The PDK used here is IHP SG13G2 with a modified .lib file: the timing, capacitance and power values were changed, while the .lef, .gds and wire RC files are unchanged. All results below are for the modified .lib, and differ from what the original PDK gives.

`src/rtl/ssram_arb_pkg.sv`:
```
// Shared constants for the two-port synchronous SRAM arbiter.
package ssram_arb_pkg;

  localparam int PRIO_RR      = 0;
  localparam int PRIO_FIXED   = 1;
  localparam int MAX_WAIT_DEF = 8;
  localparam int WAIT_W       = 8;

  typedef enum logic {
    PORT0 = 1'b0,
    PORT1 = 1'b1
  } port_e;

endpackage

```
`src/rtl/arb2_rr.sv`:
```
// Two-requester round-robin grant; on a conflict the loser of the previous conflict wins.
module arb2_rr
  import ssram_arb_pkg::*;
(
  input  logic       clk_i,
  input  logic       rst_ni,
  input  logic [1:0] req_i,
  output logic [1:0] gnt_o
);

  port_e last_q, last_d;

  always_comb begin
    gnt_o  = 2'b00;
    last_d = last_q;
    case (req_i)
      2'b01: gnt_o = 2'b01;
      2'b10: gnt_o = 2'b10;
      2'b11: begin
        // last_winner only moves on conflict cycles
        if (last_q == PORT1) begin
          gnt_o  = 2'b01;
          last_d = PORT0;
        end else begin
          gnt_o  = 2'b10;
          last_d = PORT1;
        end
      end
      default: gnt_o = 2'b00;
    endcase
  end

  always_ff @(posedge clk_i or negedge rst_ni) begin
    if (!rst_ni) begin
      last_q <= PORT1;
    end else begin
      last_q <= last_d;
    end
  end

endmodule

```
`src/rtl/ssram_arbiter.sv`:
```
// Two-port arbiter in front of a single-cycle synchronous SRAM with byte enables.
// Grants are combinational; read data returns one cycle after a granted read.
module ssram_arbiter
  import ssram_arb_pkg::*;
#(
  parameter int AW        = 12,
  parameter int PRIO_MODE = PRIO_RR,
  parameter int MAX_WAIT  = MAX_WAIT_DEF
) (
  input  logic          HCLK,
  input  logic          HRESETn,
  input  logic          p0_req,
  input  logic          p0_we,
  input  logic [3:0]    p0_be,
  input  logic [AW-1:0] p0_addr,
  input  logic [31:0]   p0_wdata,
  output logic          p0_gnt,
  output logic          p0_rvalid,
  output logic [31:0]   p0_rdata,
  input  logic          p1_req,
  input  logic          p1_we,
  input  logic [3:0]    p1_be,
  input  logic [AW-1:0] p1_addr,
  input  logic [31:0]   p1_wdata,
  output logic          p1_gnt,
  output logic          p1_rvalid,
  output logic [31:0]   p1_rdata,
  output logic [3:0]    sram_enb,
  output logic [3:0]    sram_wb,
  output logic [AW-1:0] sram_addr,
  output logic [31:0]   sram_din,
  input  logic [31:0]   sram_dout
);

  localparam logic [WAIT_W-1:0] MAX_WAIT_C = WAIT_W'(MAX_WAIT);

  logic [1:0]        req;
  logic [1:0]        rr_gnt;
  logic [1:0]        gnt;
  logic [WAIT_W-1:0] wait_q, wait_d;
  logic              rd_pending_q, rd_pending_d;
  port_e             rd_owner_q, rd_owner_d;

  port_e             sel;
  logic              any_gnt;
  logic              sel_we;
  logic [3:0]        sel_be;
  logic [AW-1:0]     sel_addr;
  logic [31:0]       sel_wdata;

  assign req = {p1_req, p0_req};

  arb2_rr u_arb2_rr (
    .clk_i  (HCLK),
    .rst_ni (HRESETn),
    .req_i  (req),
    .gnt_o  (rr_gnt)
  );

  always_comb begin
    gnt    = 2'b00;
    wait_d = wait_q;
    if (PRIO_MODE == PRIO_FIXED) begin
      // port 1 is forced through once it has been starved MAX_WAIT times
      if (&req) begin
        gnt = (wait_q == MAX_WAIT_C) ? 2'b10 : 2'b01;
      end else begin
        gnt = req;
      end
      if (gnt[1]) begin
        wait_d = '0;
      end else if (req[1]) begin
        wait_d = wait_q + 1'b1;
      end
    end else begin
      gnt    = rr_gnt;
      wait_d = '0;
    end
    if (!HRESETn) begin
      gnt = 2'b00;
    end
  end

  assign p0_gnt = gnt[0];
  assign p1_gnt = gnt[1];

  always_comb begin
    any_gnt   = |gnt;
    sel       = gnt[1] ? PORT1 : PORT0;
    sel_we    = gnt[1] ? p1_we    : p0_we;
    sel_be    = gnt[1] ? p1_be    : p0_be;
    sel_addr  = gnt[1] ? p1_addr  : p0_addr;
    sel_wdata = gnt[1] ? p1_wdata : p0_wdata;

    sram_enb  = 4'h0;
    sram_wb   = 4'h0;
    sram_addr = '0;
    sram_din  = 32'h0;
    if (any_gnt) begin
      sram_enb  = sel_be;
      sram_wb   = sel_we ? sel_be : 4'h0;
      sram_addr = sel_addr;
      sram_din  = sel_wdata;
    end

    // a zero byte-enable read occupies the slot but never returns data
    rd_pending_d = any_gnt && !sel_we && (|sel_be);
    rd_owner_d   = rd_pending_d ? sel : rd_owner_q;
  end

  always_ff @(posedge HCLK or negedge HRESETn) begin
    if (!HRESETn) begin
      wait_q       <= '0;
      rd_pending_q <= 1'b0;
      rd_owner_q   <= PORT0;
    end else begin
      wait_q       <= wait_d;
      rd_pending_q <= rd_pending_d;
      rd_owner_q   <= rd_owner_d;
    end
  end

  assign p0_rvalid = rd_pending_q && (rd_owner_q == PORT0);
  assign p1_rvalid = rd_pending_q && (rd_owner_q == PORT1);
  assign p0_rdata  = sram_dout;
  assign p1_rdata  = sram_dout;

endmodule
```
`config.mk`:
```
export PLATFORM = ihp-sg13g2
export DESIGN_NAME = ssram_arbiter
export DESIGN_NICKNAME = d
export VERILOG_FILES = /design/src/rtl/ssram_arb_pkg.sv /design/src/rtl/arb2_rr.sv /design/src/rtl/ssram_arbiter.sv
export SDC_FILE = /design/constraint.sdc
export NUM_CORES = 1
export LEC_CHECK = 0
export ABC_CLOCK_PERIOD_IN_PS = 910
export BUFFER_PORTS_ARGS = -buffer_cell sg13g2_buf_2
export CAP_MARGIN = 20
export CORE_ASPECT_RATIO = 1.75
export CORE_MARGIN = 25
export CORE_UTILIZATION = 28
export CTS_CLUSTER_DIAMETER = 200
export CTS_CLUSTER_SIZE = 7
export DETAILED_ROUTE_END_ITERATION = 12
export GPL_TIMING_DRIVEN = 0
export LIB_FILES = /design/modified/sg13g2_stdcell_typ_1p20V_25C.lib
export PLACE_DENSITY = 0.8
export SLEW_MARGIN = 0
export SYNTH_ARGS = -nofsm -noshare
export SYNTH_HDL_FRONTEND = slang
export SYNTH_SLANG_ARGS = --single-unit
```
`constraint.sdc`:
```
create_clock -name HCLK -period 0.91 [get_ports HCLK]
set_input_delay 0.091 -clock HCLK [delete_from_list [all_inputs] [get_ports HCLK]]
set_output_delay 0.091 -clock HCLK [all_outputs]
set_load 0.05 [all_outputs]
```
`ihp-sg13g2_excerpts/config.mk`:
```
# Excerpt of ihp-sg13g2/config.mk
# The design's config.mk overrides what is set with ?=.
export DONT_USE_CELLS += \
sg13g2_lgcp_1 \
sg13g2_sighold \
sg13g2_slgcp_1 \
sg13g2_dfrbp_2
export MIN_ROUTING_LAYER    ?= Metal2
export MAX_ROUTING_LAYER    ?= Metal5
```
`ihp-sg13g2_excerpts/tech.lef`:
```
# Excerpt of ihp-sg13g2/lef/sg13g2_tech.lef
LAYER Metal2
  TYPE ROUTING ;
  DIRECTION VERTICAL ;
  PITCH 0.48 ;
  WIDTH 0.20 ;
END Metal2
LAYER Metal3
  TYPE ROUTING ;
  DIRECTION HORIZONTAL ;
  PITCH 0.42 ;
  WIDTH 0.20 ;
END Metal3
LAYER Metal4
  TYPE ROUTING ;
  DIRECTION VERTICAL ;
  PITCH 0.48 ;
  WIDTH 0.20 ;
END Metal4
LAYER Metal5
  TYPE ROUTING ;
  DIRECTION HORIZONTAL ;
  PITCH 0.42 ;
  WIDTH 0.20 ;
END Metal5
# Excerpt of ihp-sg13g2/lef/sg13g2_stdcell.lef
SITE CoreSite
  CLASS CORE ;
  SIZE 0.48 BY 3.78 ;
END CoreSite
```
`ihp-sg13g2_excerpts/setRC.tcl`:
```
# Excerpt of ihp-sg13g2/setRC.tcl
# Resistance in kohm and capacitance in pF, per um of wire. Final timing uses extracted values instead.
set_layer_rc -layer Metal2 -resistance 2.53519E-03 -capacitance 1.69121E-04
set_layer_rc -layer Metal3 -resistance 1.54329E-03 -capacitance 1.82832E-04
set_layer_rc -layer Metal4 -resistance 6.31424E-04 -capacitance 1.66454E-04
set_layer_rc -layer Metal5 -resistance 6.84051E-04 -capacitance 8.57431E-05
set_wire_rc -signal -resistance 2.07259E-03 -capacitance 1.73072E-04
set_wire_rc -clock -resistance 2.48603E-03 -capacitance 1.44812E-04
```
`ihp-sg13g2_excerpts/modified/cells.lib`:
```
/* modified .lib (not the original values) */
/* Excerpt of the modified library that the flow read. Cells: for some kinds of gate, the type with
   the most instances after synthesis of run 1. It also covers part of the worst setup path after
   layout of run 1. Delay tables are given for some arcs of that path, cut to the rows and columns
   near its slews and loads. The other tables are samples, cut to their first index points. Other
   cells, attributes and tables are omitted. */
/* /design/modified/sg13g2_stdcell_typ_1p20V_25C.lib (modified) */
library (sg13g2_stdcell_typ_1p20V_25C) {
  delay_model : table_lookup;
  capacitive_load_unit (1,pf);
  leakage_power_unit : "1pW";
  time_unit : "1ns";
  voltage_unit : "1V";
  nom_voltage : 1.2;
  power_lut_template (POWER_7x7ds1) {
    variable_1 : input_transition_time;
    variable_2 : total_output_net_capacitance;
  }
  lu_table_template (TIMING_DELAY_7x7ds1) {
    variable_1 : input_net_transition;
    variable_2 : total_output_net_capacitance;
  }
  cell (sg13g2_a22oi_1) {
    area : 10.8486;
    cell_leakage_power : 138.865;
    pin (Y) {
      direction : "output";
      function : "!((A1*A2)+(B1*B2))";
      timing () {
        related_pin : "A1";
        timing_sense : negative_unate;
        timing_type : combinational;
        cell_rise (TIMING_DELAY_7x7ds1) {
          index_1 ("0.0186, 0.0966");
          index_2 ("0.001, 0.0234, 0.039");
          values ( \
            "0.0562383, 0.192972, 0.286771", \
            "0.0853091, 0.22761, 0.321797" \
          );
        }
      }
    }
    pin (A1) {
      direction : "input";
      capacitance : 0.00350708;
    }
    pin (A2) {
      direction : "input";
      capacitance : 0.00349813;
    }
    pin (B1) {
      direction : "input";
      capacitance : 0.00343279;
    }
    pin (B2) {
      direction : "input";
      capacitance : 0.00340739;
    }
  }
  cell (sg13g2_and2_1) {
    area : 9.072;
    cell_leakage_power : 167.884;
    pin (X) {
      direction : "output";
      function : "(A*B)";
      timing () {
        related_pin : "A";
        timing_sense : positive_unate;
        timing_type : combinational;
        cell_rise (TIMING_DELAY_7x7ds1) {
          index_1 ("0.0186, 0.0966, 0.174");
          index_2 ("0.001, 0.0234");
          values ( \
            "0.0563529, 0.11482", \
            "0.0837141, 0.143008", \
            "0.101669, 0.161666" \
          );
        }
      }
    }
    pin (A) {
      direction : "input";
      capacitance : 0.00335618;
    }
    pin (B) {
      direction : "input";
      capacitance : 0.00334768;
    }
  }
  cell (sg13g2_buf_1) {
    area : 7.2576;
    cell_leakage_power : 75.0156;
    pin (X) {
      direction : "output";
      function : "A";
      internal_power () {
        related_pin : "A";
        rise_power (POWER_7x7ds1) {
          index_1 ("0.0186, 0.0966");
          index_2 ("0.001, 0.0234");
          values ( \
            "0.00502869, 0.00538949", \
            "0.00478988, 0.00508562" \
          );
        }
      }
    }
    pin (A) {
      direction : "input";
      capacitance : 0.0026029;
    }
  }
  cell (sg13g2_buf_16) {
    area : 45.36;
    pin (X) {
      direction : "output";
      function : "A";
      timing () {
        related_pin : "A";
        timing_sense : positive_unate;
        timing_type : combinational;
        cell_fall (TIMING_DELAY_7x7ds1) {
          index_1 ("0.0186, 0.0966");
          index_2 ("0.001, 0.3744");
          values ( \
            "0.0782724, 0.160654", \
            "0.124195, 0.208181" \
          );
        }
      }
    }
    pin (A) {
      direction : "input";
      capacitance : 0.0196074;
    }
  }
  cell (sg13g2_buf_8) {
    area : 23.5872;
    pin (X) {
      direction : "output";
      function : "A";
      timing () {
        related_pin : "A";
        timing_sense : positive_unate;
        timing_type : combinational;
        cell_rise (TIMING_DELAY_7x7ds1) {
          index_1 ("0.0966, 0.174");
          index_2 ("0.001, 0.1872");
          values ( \
            "0.116161, 0.207942", \
            "0.146662, 0.240877" \
          );
        }
        cell_fall (TIMING_DELAY_7x7ds1) {
          index_1 ("0.0966, 0.174, 0.3294");
          index_2 ("0.001, 0.1872, 0.312");
          values ( \
            "0.124246, 0.207019, 0.251384", \
            "0.154922, 0.240379, 0.284762", \
            "0.199236, 0.290754, 0.335212" \
          );
        }
      }
    }
    pin (A) {
      direction : "input";
      capacitance : 0.00985065;
    }
  }
  cell (sg13g2_dfrbpq_1) {
    area : 48.9888;
    cell_leakage_power : 418.623;
    pin (Q) {
      direction : "output";
      function : "IQ";
    }
    pin (CLK) {
      direction : "input";
      capacitance : 0.00240962;
    }
    pin (D) {
      direction : "input";
      capacitance : 0.00123507;
    }
    pin (RESET_B) {
      direction : "input";
      capacitance : 0.00442539;
    }
    ff (IQ,IQN) {
      clear : "RESET_B'";
      clocked_on : "CLK";
      next_state : "D";
    }
  }
  cell (sg13g2_dfrbpq_2) {
    area : 50.8032;
    pin (Q) {
      direction : "output";
      function : "IQ";
      timing () {
        related_pin : "CLK";
        timing_sense : non_unate;
        timing_type : rising_edge;
        cell_rise (TIMING_DELAY_7x7ds1) {
          index_1 ("0.0186, 0.0966, 0.174");
          index_2 ("0.001, 0.0468, 0.078");
          values ( \
            "0.211024, 0.301449, 0.356333", \
            "0.258335, 0.348749, 0.403592", \
            "0.290701, 0.381095, 0.435886" \
          );
        }
      }
    }
    pin (CLK) {
      direction : "input";
      capacitance : 0.00241778;
    }
    pin (D) {
      direction : "input";
      capacitance : 0.00123825;
    }
    pin (RESET_B) {
      direction : "input";
      capacitance : 0.00446373;
    }
    ff (IQ,IQN) {
      clear : "RESET_B'";
      clocked_on : "CLK";
      next_state : "D";
    }
  }
  cell (sg13g2_inv_1) {
    area : 5.4432;
    cell_leakage_power : 37.1719;
    pin (Y) {
      direction : "output";
      function : "!(A)";
      timing () {
        related_pin : "A";
        timing_sense : negative_unate;
        timing_type : combinational;
        cell_rise (TIMING_DELAY_7x7ds1) {
          index_1 ("0.0186, 0.0966, 0.174");
          index_2 ("0.001, 0.0234, 0.039");
          values ( \
            "0.0172743, 0.0713134, 0.107635", \
            "0.0334601, 0.106998, 0.144767", \
            "0.0415458, 0.135265, 0.177439" \
          );
        }
      }
    }
    pin (A) {
      direction : "input";
      capacitance : 0.00295347;
    }
  }
  cell (sg13g2_mux2_2) {
    area : 19.9584;
    cell_leakage_power : 228.876;
    pin (X) {
      direction : "output";
      function : "(!S*A0)+(S*A1)";
      timing () {
        related_pin : "A0";
        timing_sense : positive_unate;
        timing_type : combinational;
        cell_rise (TIMING_DELAY_7x7ds1) {
          index_1 ("0.0186, 0.0966, 0.174");
          index_2 ("0.001, 0.0468");
          values ( \
            "0.0639081, 0.119111", \
            "0.0906592, 0.14618", \
            "0.110093, 0.16678" \
          );
        }
      }
    }
    pin (A0) {
      direction : "input";
      capacitance : 0.0033265;
    }
    pin (A1) {
      direction : "input";
      capacitance : 0.00345032;
    }
    pin (S) {
      direction : "input";
      capacitance : 0.00605062;
    }
  }
  cell (sg13g2_nand2_1) {
    area : 7.2576;
    cell_leakage_power : 88.5577;
    pin (Y) {
      direction : "output";
      function : "!(A*B)";
      internal_power () {
        related_pin : "B";
        rise_power (POWER_7x7ds1) {
          index_1 ("0.0186, 0.0966");
          index_2 ("0.001, 0.0234, 0.039");
          values ( \
            "0.0015537, 0.00167122, 0.00165156", \
            "0.00143219, 0.00156279, 0.00156693" \
          );
        }
      }
    }
    pin (A) {
      direction : "input";
      capacitance : 0.00380943;
    }
    pin (B) {
      direction : "input";
      capacitance : 0.00393112;
    }
  }
  cell (sg13g2_nand2b_2) {
    area : 14.5152;
    pin (Y) {
      direction : "output";
      function : "!(!A_N*B)";
      timing () {
        related_pin : "A_N";
        timing_sense : positive_unate;
        timing_type : combinational;
        cell_rise (TIMING_DELAY_7x7ds1) {
          index_1 ("0.0186, 0.0966");
          index_2 ("0.001, 0.0468");
          values ( \
            "0.0679004, 0.13623", \
            "0.107314, 0.176272" \
          );
        }
      }
    }
    pin (A_N) {
      direction : "input";
      capacitance : 0.00290358;
    }
    pin (B) {
      direction : "input";
      capacitance : 0.00741267;
    }
  }
  cell (sg13g2_nor2_1) {
    area : 7.2576;
    cell_leakage_power : 54.7295;
    pin (Y) {
      direction : "output";
      function : "!(A+B)";
      timing () {
        related_pin : "A";
        timing_sense : negative_unate;
        timing_type : combinational;
        cell_rise (TIMING_DELAY_7x7ds1) {
          index_1 ("0.0186, 0.0966, 0.174");
          index_2 ("0.001, 0.0234, 0.039");
          values ( \
            "0.0448843, 0.185021, 0.281085", \
            "0.0702033, 0.218323, 0.314709", \
            "0.0839608, 0.24738, 0.344996" \
          );
        }
      }
    }
    pin (A) {
      direction : "input";
      capacitance : 0.00386166;
    }
    pin (B) {
      direction : "input";
      capacitance : 0.00370721;
    }
  }
  cell (sg13g2_o21ai_1) {
    area : 9.072;
    cell_leakage_power : 78.5168;
    pin (Y) {
      direction : "output";
      function : "!((A1+A2)*B1)";
      timing () {
        related_pin : "A2";
        timing_sense : negative_unate;
        timing_type : combinational;
        cell_rise (TIMING_DELAY_7x7ds1) {
          index_1 ("0.0186, 0.0966");
          index_2 ("0.001, 0.0234");
          values ( \
            "0.0391841, 0.144964", \
            "0.0588913, 0.168835" \
          );
        }
      }
      internal_power () {
        related_pin : "B1";
        rise_power (POWER_7x7ds1) {
          index_1 ("0.0186, 0.0966, 0.174");
          index_2 ("0.001, 0.0234, 0.039");
          values ( \
            "0.00163983, 0.00213711, 0.00212973", \
            "0.00149133, 0.00190857, 0.0019463", \
            "0.0016349, 0.0017685, 0.00190053" \
          );
        }
      }
    }
    pin (A1) {
      direction : "input";
      capacitance : 0.00414701;
    }
    pin (A2) {
      direction : "input";
      capacitance : 0.00410894;
    }
    pin (B1) {
      direction : "input";
      capacitance : 0.00394784;
    }
  }
  cell (sg13g2_or4_1) {
    area : 14.5152;
    cell_leakage_power : 95.5639;
    pin (X) {
      direction : "output";
      function : "(A+B+C+D)";
      timing () {
        related_pin : "A";
        timing_sense : positive_unate;
        timing_type : combinational;
        cell_rise (TIMING_DELAY_7x7ds1) {
          index_1 ("0.0186, 0.0966, 0.174");
          index_2 ("0.001, 0.0234, 0.039");
          values ( \
            "0.055391, 0.112497, 0.148728", \
            "0.0907166, 0.147697, 0.183941", \
            "0.115127, 0.17312, 0.209232" \
          );
        }
      }
    }
    pin (A) {
      direction : "input";
      capacitance : 0.00305366;
    }
    pin (B) {
      direction : "input";
      capacitance : 0.00294664;
    }
    pin (C) {
      direction : "input";
      capacitance : 0.00290798;
    }
    pin (D) {
      direction : "input";
      capacitance : 0.0028111;
    }
  }
  cell (sg13g2_xnor2_1) {
    area : 14.5152;
    cell_leakage_power : 251.249;
    pin (Y) {
      direction : "output";
      function : "!(A^B)";
      timing () {
        related_pin : "A";
        timing_sense : non_unate;
        timing_type : combinational;
        cell_rise (TIMING_DELAY_7x7ds1) {
          index_1 ("0.0186, 0.0966");
          index_2 ("0.001, 0.0234, 0.039");
          values ( \
            "0.0407971, 0.139811, 0.20726", \
            "0.0614534, 0.163937, 0.231659" \
          );
        }
      }
    }
    pin (A) {
      direction : "input";
      capacitance : 0.00522826;
    }
    pin (B) {
      direction : "input";
      capacitance : 0.00473213;
    }
  }
}
```
# results with the modified .lib
== Cells and area after synthesis of run 1, for the excerpt's cell types ==
Instances and area
  buf_1: number 64, area of all instances 464.5 um^2
  nand2_1: number 48, area of all instances 348.4 um^2
  inv_1: number 46, area of all instances 250.4 um^2
  o21ai_1: number 45, area of all instances 408.2 um^2
  and2_1: number 7, area of all instances 63.5 um^2
  buf_8: number 5, area of all instances 117.9 um^2
  a22oi_1: number 5, area of all instances 54.2 um^2
  mux2_2: number 4, area of all instances 79.8 um^2
  nor2_1: number 4, area of all instances 29.0 um^2
  dfrbpq_1: number 3, area of all instances 147.0 um^2
  or4_1: number 2, area of all instances 29.0 um^2
  buf_16: number 1, area of all instances 45.4 um^2
  nand2b_2: number 1, area of all instances 14.5 um^2
  xnor2_1: number 1, area of all instances 14.5 um^2
  types not in the excerpt (8): number 19, area of all instances 205.0 um^2
  total: number 255, area of all instances 2271.4 um^2

== Worst setup path after layout of run 1, arc by arc ==
Extracted parasitics: loads include the wires, and delays are computed at the effective capacitance, not at the whole load.
Start of the path
  kind: register to output
  launch clock arrival: 0.1957 ns
Arc by arc
  dfrbpq_2: timing arc CLK->Q, edges rise->rise, wire delay to the input 0.0000 ns, input slew 0.0326 ns, load 0.0080 pF, arc delay 0.2333 ns
  nand2b_2: timing arc A_N->Y, edges rise->rise, wire delay to the input 0.0001 ns, input slew 0.0394 ns, load 0.0086 pF, arc delay 0.0898 ns
  nand3_1: timing arc A->Y, edges rise->fall, wire delay to the input 0.0000 ns, input slew 0.0384 ns, load 0.0133 pF, arc delay 0.1267 ns
  buf_8: timing arc A->X, edges fall->fall, wire delay to the input 0.0002 ns, input slew 0.1348 ns, load 0.0238 pF, arc delay 0.1497 ns
  buf_16: timing arc A->X, edges fall->fall, wire delay to the input 0.0001 ns, input slew 0.0353 ns, load 0.0292 pF, arc delay 0.0942 ns
  buf_16: timing arc A->X, edges fall->fall, wire delay to the input 0.0006 ns, input slew 0.0271 ns, load 0.0805 pF, arc delay 0.1006 ns
  buf_16: timing arc A->X, edges fall->fall, wire delay to the input 0.0009 ns, input slew 0.0373 ns, load 0.0341 pF, arc delay 0.0966 ns
  buf_16: timing arc A->X, edges fall->fall, wire delay to the input 0.0003 ns, input slew 0.0282 ns, load 0.0442 pF, arc delay 0.0932 ns
  o21ai_1: timing arc A2->Y, edges fall->rise, wire delay to the input 0.0011 ns, input slew 0.0299 ns, load 0.0146 pF, arc delay 0.1067 ns
  buf_8: timing arc A->X, edges rise->rise, wire delay to the input 0.0003 ns, input slew 0.1161 ns, load 0.0528 pF, arc delay 0.1492 ns
End of the path
  data arrival time: 1.4399 ns
  data required time: 0.8190 ns
  slack: -0.6209 ns

# results with the modified .lib
==> results of run 1 <==
## metal layers
layer	part of all wire [%]	vias to the layer above	wire (um)
Metal5	0	-	0
Metal4	3.6	0	535
Metal3	44	85	6589
Metal2	52	1039	7700
Metal1	-	1226	-
## what timing repair did
action	4_1_cts	5_1_grt
resized for setup	144	14
pin swaps	8	6
setup buffers	10	4
endpoints found under the setup margin	55	56
## cell families after synthesis
logic type | count (synthesis)
AO/OA/AOI/OAI | 52
XOR/XNOR | 1
buffers and inverters | 121
flip-flops | 3
multiplexers | 4
AND/OR/NAND/NOR | 74
## report_power, final
group | switching [mW] | internal, mW | total (mW)
Sequential | 0.0239 | 0.219 | 0.243
Combinational | 1.32 | 1.02 | 2.35
Clock | 0.0470 | 0.116 | 0.163
## cell type report
cell class	instances	share of cell area (%)
Multi-Input combinational cell	131	21.12
Sequential cell	3	2.600
Clock buffer	4	0.8878
Inverter	46	4.407
Buffer	74	13.28
Timing Repair Buffer	246	57.70
## stage by stage
| stage | std cells | util (%) |
|---|---|---|
| after floorplan | 255 | - |
| after global placement | 476 | 54.88 |
| after detailed placement | 487 | 55.90 |
| after CTS | 500 | 70.83 |
| after global routing | 504 | 72.67 |
| final | 504 | 72.67 |
## synthesized netlist by cell type (all sizes together)
cell type,number
buf,75
nand2,48
inv,46
o21ai,45
and2,7
a22oi,5
nand3,5
mux2,4
nor2,4
dfrbpq,3
nor2b,3
a21oi,2
nand2b,2
or4,2
and3,1
nand4,1
or2,1
xnor2,1
## state kept, by name, summed over array words and instances, names as in the netlist
name,flops
rd_owner_q,1
rd_pending_q,1
u_arb2_rr.last_q,1
## worst max-delay path by stage
stage                                start           end  slack (ns)  depth (start not counted)
after CTS                 u_arb2_rr.last_q   sram_din[6]       -0.62                          9
after floorplan           u_arb2_rr.last_q  sram_din[10]       -0.26                          6
after global placement    u_arb2_rr.last_q   sram_din[6]       -0.33                          7
after detailed placement  u_arb2_rr.last_q   sram_din[6]       -0.97                          9
after global routing      u_arb2_rr.last_q   sram_din[3]       -0.68                          9
final                     u_arb2_rr.last_q   sram_din[6]       -0.62                          9
## layout by cell type, fill, tap and decap left out, drive strengths merged
cell,n
a21oi,2
a22oi,5
and2,7
and3,1
buf,324
dfrbpq,3
inv,46
mux2,4
nand2,48
nand2b,2
nand3,5
nand4,1
nor2,4
nor2b,3
o21ai,45
or2,1
or4,2
xnor2,1
==> impl_metrics.yaml, run 1 <==
status:
  outcome: "finished with violations"
  failed_checks: "setup timing"
run:
  cap_violations: 0
setup_path:
  worst-path-buf-inv: 6
  cpMaxStageDelayCell: "dfrbpq_2"
  cpPeakStageDelay_ns: 0.23
  rr_startpoint: "u_arb2_rr.last_q"
  cpMostUsedCell: "buf_16"
  path_cells: "nand2b_2, nand3_1, buf_8, buf_16, buf_16, buf_16, buf_16, o21ai_1, buf_8"
  critPathMaxFanout: 8
  r2r_slack_ns: -0.31
  required_ns: 0.82
  path_class: "reg -> out"
  cp-start-kind: "flop"
  cp_data_arrival_time_ns: 1.44
  r2r-end: "rd_pending_q"
  path_delay_family: "buffers and inverters"
  r2r_cells: 8
  end_kind: "output port"
floorplanning:
  die_w_um: 118.1
  dieArea_mm2: 0.01998
  die_height_um: 169.2
  core_mm2: 0.007875
  ioPinCount: 254
  rows: 31
  initial_core_util_pct: 28.85
  tapCellCount: 0
timing:
  skew_ns: 0.0002026
  fin_ws_ns: -0.6209
  worst_pin_slew_ns: 0.2164
  holdWs_ns: 0.1353
  max-slew-margin-rel_pct: 91.37
  post-route-min-period_ns: 1.531
  rsz0062_at_grt: "yes"
  final.setup.tns_ns: -30.19
  finalCritPeriodShare_pct: 168.2
  drv_fanout: 0
  setup_viol_count_final: 56
  slew_viol_final: 0
  fmax_mhz: 653.2
  finalHoldViolCount: 0
placement:
  dpl_cell_area_mm2: 0.004402
  hpwl_um: 12520
  io_buffer_count: 221
  place_ws_ns: -0.9667
  gp_routability_congestion: 0.6292
grt:
  grt_pass1_wl_um: 20070
  gr-usage-all-layers_pct: 9.711
  grt_overflow: 0
  use_metal3_pct: 15.09
  grt_util_metal4_pct: 0.1418
  grtUsagemetal2_pct: 24.76
  grt_busiest_layer: "Metal2"
  grt_pass1_vias: 2361
  antenna_found_initial: 0
  grt_max_degree: 9
synth:
  synth_xor_area_share_pct: 0.6390
  syn-num-nets: 389
  ys_ff_latch: 3
  yosys.area.top_type: "buf_1"
  synthSimpleGateAreaFrac_pct: 26.36
  synth_cell_types: 22
  netlist_instances: 255
  synth_area_leaders: "buf_1, o21ai_1, nand2_1, inv_1, dfrbpq_1"
  synth_top_area_share_pct: 20.45
  yosys_warnings: 1
  synthMuxAreaShare_pct: 3.515
  synth_area_mm2: 0.002272
  synth_comb_area_leader: "buffers and inverters"
  ys_seq_area_share_pct: 6.470
  synth_compound_area_share_pct: 21.16
  syn_area_per_cell_um2: 8.908
power_and_ir_drop:
  powerDensity_mw_per_mm2: 480.9
  ir_drop_v: 0.006080
  power_mw: 2.752
  power_leakage_nw: 182.6
detailed_routing:
  wire_per_inst_um: 29.41
  num_vias: 2350
  drt_iter0_markers: 107
  drc_errors: 0
  wirelength_um: 14830
  dr.pass1.iters: 4
  vias_per_cell: 4.663
  antenna_left: 0
clocking:
  clockBufferDepth: 2
  cts_sinks: 3
  path_clk_slew_ns: 0.03
  cts_tree: "built"
  numCtsBuffers: 3
  cts_root_buf: "buf_4"
  cts_max_level: 1
  clock_latency_ns: 0.20
  cts_hold_buf: 0
finish:
  n_antenna_cell: 0
  multiInputGateArea_mm2: 0.001208
  design_area_mm2: 0.005723
  drive_gt1_share_pct: 52.98
  final-seq-area_um2: 148.8
  area_growth_pct: 151.9
  nNetsFinal: 639
  fillerInstances: 368
worst_hold_path:
  hp-class: "in -> async"
Note: power is estimated with default switching activity, not from simulation.
==> run 2, diff against run 1 <==
--- a/config.mk
+++ b/config.mk
@@ -17,6 +17,7 @@
 export GPL_TIMING_DRIVEN = 0
 export LIB_FILES = /design/modified/sg13g2_stdcell_typ_1p20V_25C.lib
 export PLACE_DENSITY = 0.8
+export SETUP_SLACK_MARGIN = 0.5
 export SLEW_MARGIN = 0
 export SYNTH_ARGS = -nofsm -noshare
 export SYNTH_HDL_FRONTEND = slang
# results with the modified .lib
==> impl_metrics.yaml, run 2 (synthesis results as in run 1) <==
setup_path:
  rr_startpoint: "u_arb2_rr.last_q"
  path_class: "reg -> out"
  r2r-end: "rd_pending_q"
  r2r_slack_ns: -0.45
  end_kind: "output port"
  critPathMaxFanout: 8
  required_ns: 0.82
  cp_data_arrival_time_ns: 1.54
  r2r_cells: 9
  cp-start-kind: "flop"
clocking:
  cts_tree: "built"
  path_clk_slew_ns: 0.03
  cts_max_level: 1
  cts_root_buf: "buf_4"
  numCtsBuffers: 3
  cts_sinks: 3
  clock_latency_ns: 0.20
  clockBufferDepth: 2
timing:
  setup_viol_count_final: 56
  finalCritPeriodShare_pct: 178.7
  holdWs_ns: 0.1180
  drv_fanout: 0
  post-route-min-period_ns: 1.626
  rsz0062_at_grt: "yes"
  fin_ws_ns: -0.7161
  max-slew-margin-rel_pct: 92.82
  worst_pin_slew_ns: 0.1800
  skew_ns: 0.001086
  slew_viol_final: 0
  fmax_mhz: 615.0
  finalHoldViolCount: 0
detailed_routing:
  dr.pass1.iters: 5
  drc_errors: 0
  wire_per_inst_um: 40.20
  num_vias: 2855
  vias_per_cell: 5.598
  drt_iter0_markers: 225
  wirelength_um: 20500
  antenna_left: 0
status:
  outcome: "finished with violations"
  failed_checks: "setup timing"
finish:
  nNetsFinal: 645
  final_common_cell: "buf_2"
  reg_top3: "rd_owner_q (1), rd_pending_q (1), u_arb2_rr.last_q (1)"
  area_growth_pct: 210.9
  mostFrequentLayoutCells: "buf_2, buf_8, nand2_1, o21ai_1, inv_1"
  layout.cells.non_filler: 510
  n_antenna_cell: 0
  drive_gt1_share_pct: 62.35
  final_core_util_pct: 89.68
worst_hold_path:
  hp-class: "in -> async"
floorplanning:
  ioPinCount: 254
  die_w_um: 118.1
  initial_core_util_pct: 28.85
  dieArea_mm2: 0.01998
  rows: 31
  core_mm2: 0.007875
  die_height_um: 169.2
  tapCellCount: 0
placement:
  gp_routability_congestion: 0.6340
  place_inst: 487
  io_buffer_count: 221
  hpwl_um: 12610
grt:
  grt_pass1_vias: 2572
  antenna_found_initial: 0
  gr-usage-all-layers_pct: 11.53
  grt_pass1_wl_um: 23590
  grt_max_degree: 9
  grt_overflow: 0
power_and_ir_drop:
  power_leakage_nw: 141.2
  powerDensity_mw_per_mm2: 459.3
  ir_drop_v: 0.003047
run:
  cap_violations: 0
run 2: area by class of cell:
class,instances,area (um2)
fill,198,812.9
sequential,3,150.6
clock buffer,4,50.80
buffer,75,967.1
multi-input combinational,131,1212
inverter,46,263.1
timing repair buffer,251,4418
run 2: report_power, final:
part / total (mW) / switching (mW) / internal [mW]
registers: 0.252 / 0.0296 / 0.223
clock network: 0.169 / 0.0529 / 0.116
logic: 2.82 / 1.49 / 1.33
total: 3.24 / 1.57 / 1.67
run 2: worst max-delay path, cell delays in order, from the launching register on:
cell and delay (ns):
dfrbpq_2 0.25, nand2b_2 0.10, nand3_1 0.11, buf_8 0.14, buf_16 0.09, buf_16 0.10
buf_16 0.10, buf_16 0.09, o21ai_1 0.16, buf_8 0.18
run 2: how the worst max path moves through the flow:
stage,slack [ns],start,to
final,-0.72,u_arb2_rr.last_q,sram_din[17]
after floorplan,-0.26,u_arb2_rr.last_q,sram_din[10]
after CTS,-0.64,u_arb2_rr.last_q,sram_din[14]
after global placement,-0.29,u_arb2_rr.last_q,sram_din[18]
after global routing,-0.80,u_arb2_rr.last_q,sram_din[17]
after detailed placement,-0.95,u_arb2_rr.last_q,sram_din[13]
run 2: through the flow:
step / power [mW] / setup TNS (ns) / setup WS (ns) / cell area (um2)
floorplan: 1.443 / -10.92 / -0.2576 / 2366
global placement: 1.957 / -13.05 / -0.2929 / 4371
detailed placement: 2.003 / -40.75 / -0.9524 / 4451
CTS: 2.813 / -30.61 / -0.6381 / 6173
global route: 3.350 / -36.61 / -0.8000 / 7062
finish: 3.243 / -32.35 / -0.7161 / 7062
run 2: layer usage:
layer,up-vias,GRT usage [%],wire length [um]
Metal1,1238,-,-
Metal2,1388,29.96,10390
Metal3,225,16.90,8461
Metal4,4,0.9216,1641
Metal5,-,0,10
run 2: repair_timing:
action / in CTS / in global routing
setup endpoints to repair: 125 / 119
pin swaps: 7 / 10
resized for setup: 225 / 117
hold endpoints to repair: 0 / 0
hold buffers: 0 / 0
setup buffers: 9 / 10
==> run 3, diff against run 2 <==
--- a/config.mk
+++ b/config.mk
@@ -9,7 +9,7 @@
 export BUFFER_PORTS_ARGS = -buffer_cell sg13g2_buf_2
 export CAP_MARGIN = 20
 export CORE_ASPECT_RATIO = 1.75
-export CORE_MARGIN = 25
+export CORE_MARGIN = 24
 export CORE_UTILIZATION = 28
 export CTS_CLUSTER_DIAMETER = 200
 export CTS_CLUSTER_SIZE = 7
# results with the modified .lib
==> impl_metrics.yaml, run 3 (synthesis results as in run 1) <==
status:
  outcome: "finished with violations"
  failed_checks: "setup timing"
setup_path:
  cp-start-kind: "flop"
  path_class: "reg -> out"
  path_cells: "buf_1, nand2_2, and3_1, buf_8, buf_16, buf_4, buf_8, nand2_1, o21ai_1, buf_8"
  cpMaxStageDelayCell: "dfrbpq_2"
  rr_startpoint: "u_arb2_rr.last_q"
  critPathMaxFanout: 8
  required_ns: 0.82
  path_delay_family: "buffers and inverters"
  cpPeakStageDelay_ns: 0.25
  end_kind: "output port"
  cpMostUsedCell: "buf_8"
  cp_data_arrival_time_ns: 1.54
  worst-path-buf-inv: 6
  cp-startpoint: "u_arb2_rr.last_q"
timing:
  final.setup.tns_ns: -32.88
  slew_viol_final: 0
  rsz0062_at_grt: "yes"
  setup_viol_count_final: 56
  fmax_mhz: 613.4
  worst_pin_slew_ns: 0.1723
  holdWs_ns: 0.1213
  max-slew-margin-rel_pct: 93.13
  fin_ws_ns: -0.7204
  post-route-min-period_ns: 1.630
  finalHoldViolCount: 0
  drv_fanout: 0
  finalCritPeriodShare_pct: 179.2
  skew_ns: 0.007609
grt:
  gr-usage-all-layers_pct: 11.44
  antenna_found_initial: 0
  grt_pass1_wl_um: 23160
  grt_max_degree: 9
  grt_pass1_vias: 2555
  grt_overflow: 0
power_and_ir_drop:
  power_mw: 3.171
  powerDensity_mw_per_mm2: 461.0
  power_leakage_nw: 136.2
  ir_drop_v: 0.006581
clocking:
  cts_hold_buf: 0
  numCtsBuffers: 3
  cts_root_buf: "buf_4"
  clock_latency_ns: 0.20
  path_clk_slew_ns: 0.04
  clockBufferDepth: 2
  cts_max_level: 1
  cts_sinks: 3
  cts_tree: "built"
detailed_routing:
  wire_per_inst_um: 40.18
  drt_iter0_markers: 306
  dr.pass1.iters: 5
  vias_per_cell: 5.479
  antenna_left: 0
  wirelength_um: 20290
  drc_errors: 0
  num_vias: 2767
finish:
  layout.cells.non_filler: 505
  reg_top3: "rd_owner_q (1), rd_pending_q (1), u_arb2_rr.last_q (1)"
  final_core_util_pct: 89.62
  area_growth_pct: 202.8
  final_common_cell: "buf_2"
  fillerInstances: 191
  n_antenna_cell: 0
  drive_gt1_share_pct: 63.76
  nNetsFinal: 640
  mostFrequentLayoutCells: "buf_2, buf_8, o21ai_1, inv_1, nand2_1"
floorplanning:
  die_height_um: 167.2
  initial_core_util_pct: 29.60
  tapCellCount: 0
  die_w_um: 116.1
  core_mm2: 0.007675
  ioPinCount: 254
  dieArea_mm2: 0.01941
  rows: 30
placement:
  gp_routability_congestion: 0.6709
  place_inst: 487
  hpwl_um: 12450
  io_buffer_count: 221
worst_hold_path:
  hp-class: "in -> async"
run:
  cap_violations: 0
[run 3: changes by cell type in the layout (fill, tap and decap cells not counted), moves of 2 or more]
cell and delta:
buf_16 -6, buf_1 -5, buf_8 +4, nand2_1 -4, nand2_2 +4, buf_4 +2
[run 3: worst paths after layout]
kind | endpoint | slack [ns] | depth (start not counted)
worst max register to register | rd_pending_q | -0.36 | 9
worst min register to register | u_arb2_rr.last_q | 0.46 | 2
max in group asynchronous | rd_owner_q | 0.57 | 2
worst max-delay path | sram_din[30] | -0.72 | 10
min in group HCLK | u_arb2_rr.last_q | 0.19 | 3
worst min-delay path | rd_pending_q | 0.12 | 1
[run 3: timing repair]
| action | in CTS | in global routing |
|---|---|---|
| resized for setup | 227 | 106 |
| pin swaps | 7 | 9 |
| setup buffers | 11 | 3 |
| endpoints found under the setup margin | 125 | 119 |
[run 3: where the power goes]
part           switching (mW)  total, mW  internal (mW)
Sequential             0.0310      0.254          0.224
Combinational            1.46       2.74           1.28
Clock                  0.0595      0.176          0.116
Total                    1.55       3.17           1.62
[run 3: cell type report]
class | instances | area, um2 | area share [%]
Timing Repair Buffer | 246 | 4297 | 62.46
Multi-Input combinational cell | 131 | 1223 | 17.78
Buffer | 75 | 903.6 | 13.14
Inverter | 46 | 252.2 | 3.667
Sequential cell | 3 | 152.4 | 2.216
Clock buffer | 4 | 50.80 | 0.7386
[run 3: worst register-to-register path: stages, from the launching register on]
cell and delay [ns]:
dfrbpq_2 0.26, nand2b_2 0.10, nand3_1 0.11, buf_8 0.14
buf_16 0.09, buf_16 0.10, buf_1 0.10, buf_8 0.10
nand2_1 0.04, a21oi_1 0.06
[run 3: metal layers]
layer / vias to the layer above / track usage [%] / routed length [um]
Metal5: - / 0 / 0
Metal4: 0 / 0.6467 / 1545
Metal3: 181 / 17.93 / 8927
Metal2: 1360 / 28.50 / 9817
Metal1: 1226 / - / -
[run 3: per-stage QoR]
step	setup WS (ns)	area [um2]
3_3_place_gp	-0.3240	4371
3_5_place_dp	-0.9568	4451
2_1_floorplan	-0.2576	2366
5_1_grt	-0.7892	6878
4_1_cts	-0.6220	6191
6_report	-0.7204	6878
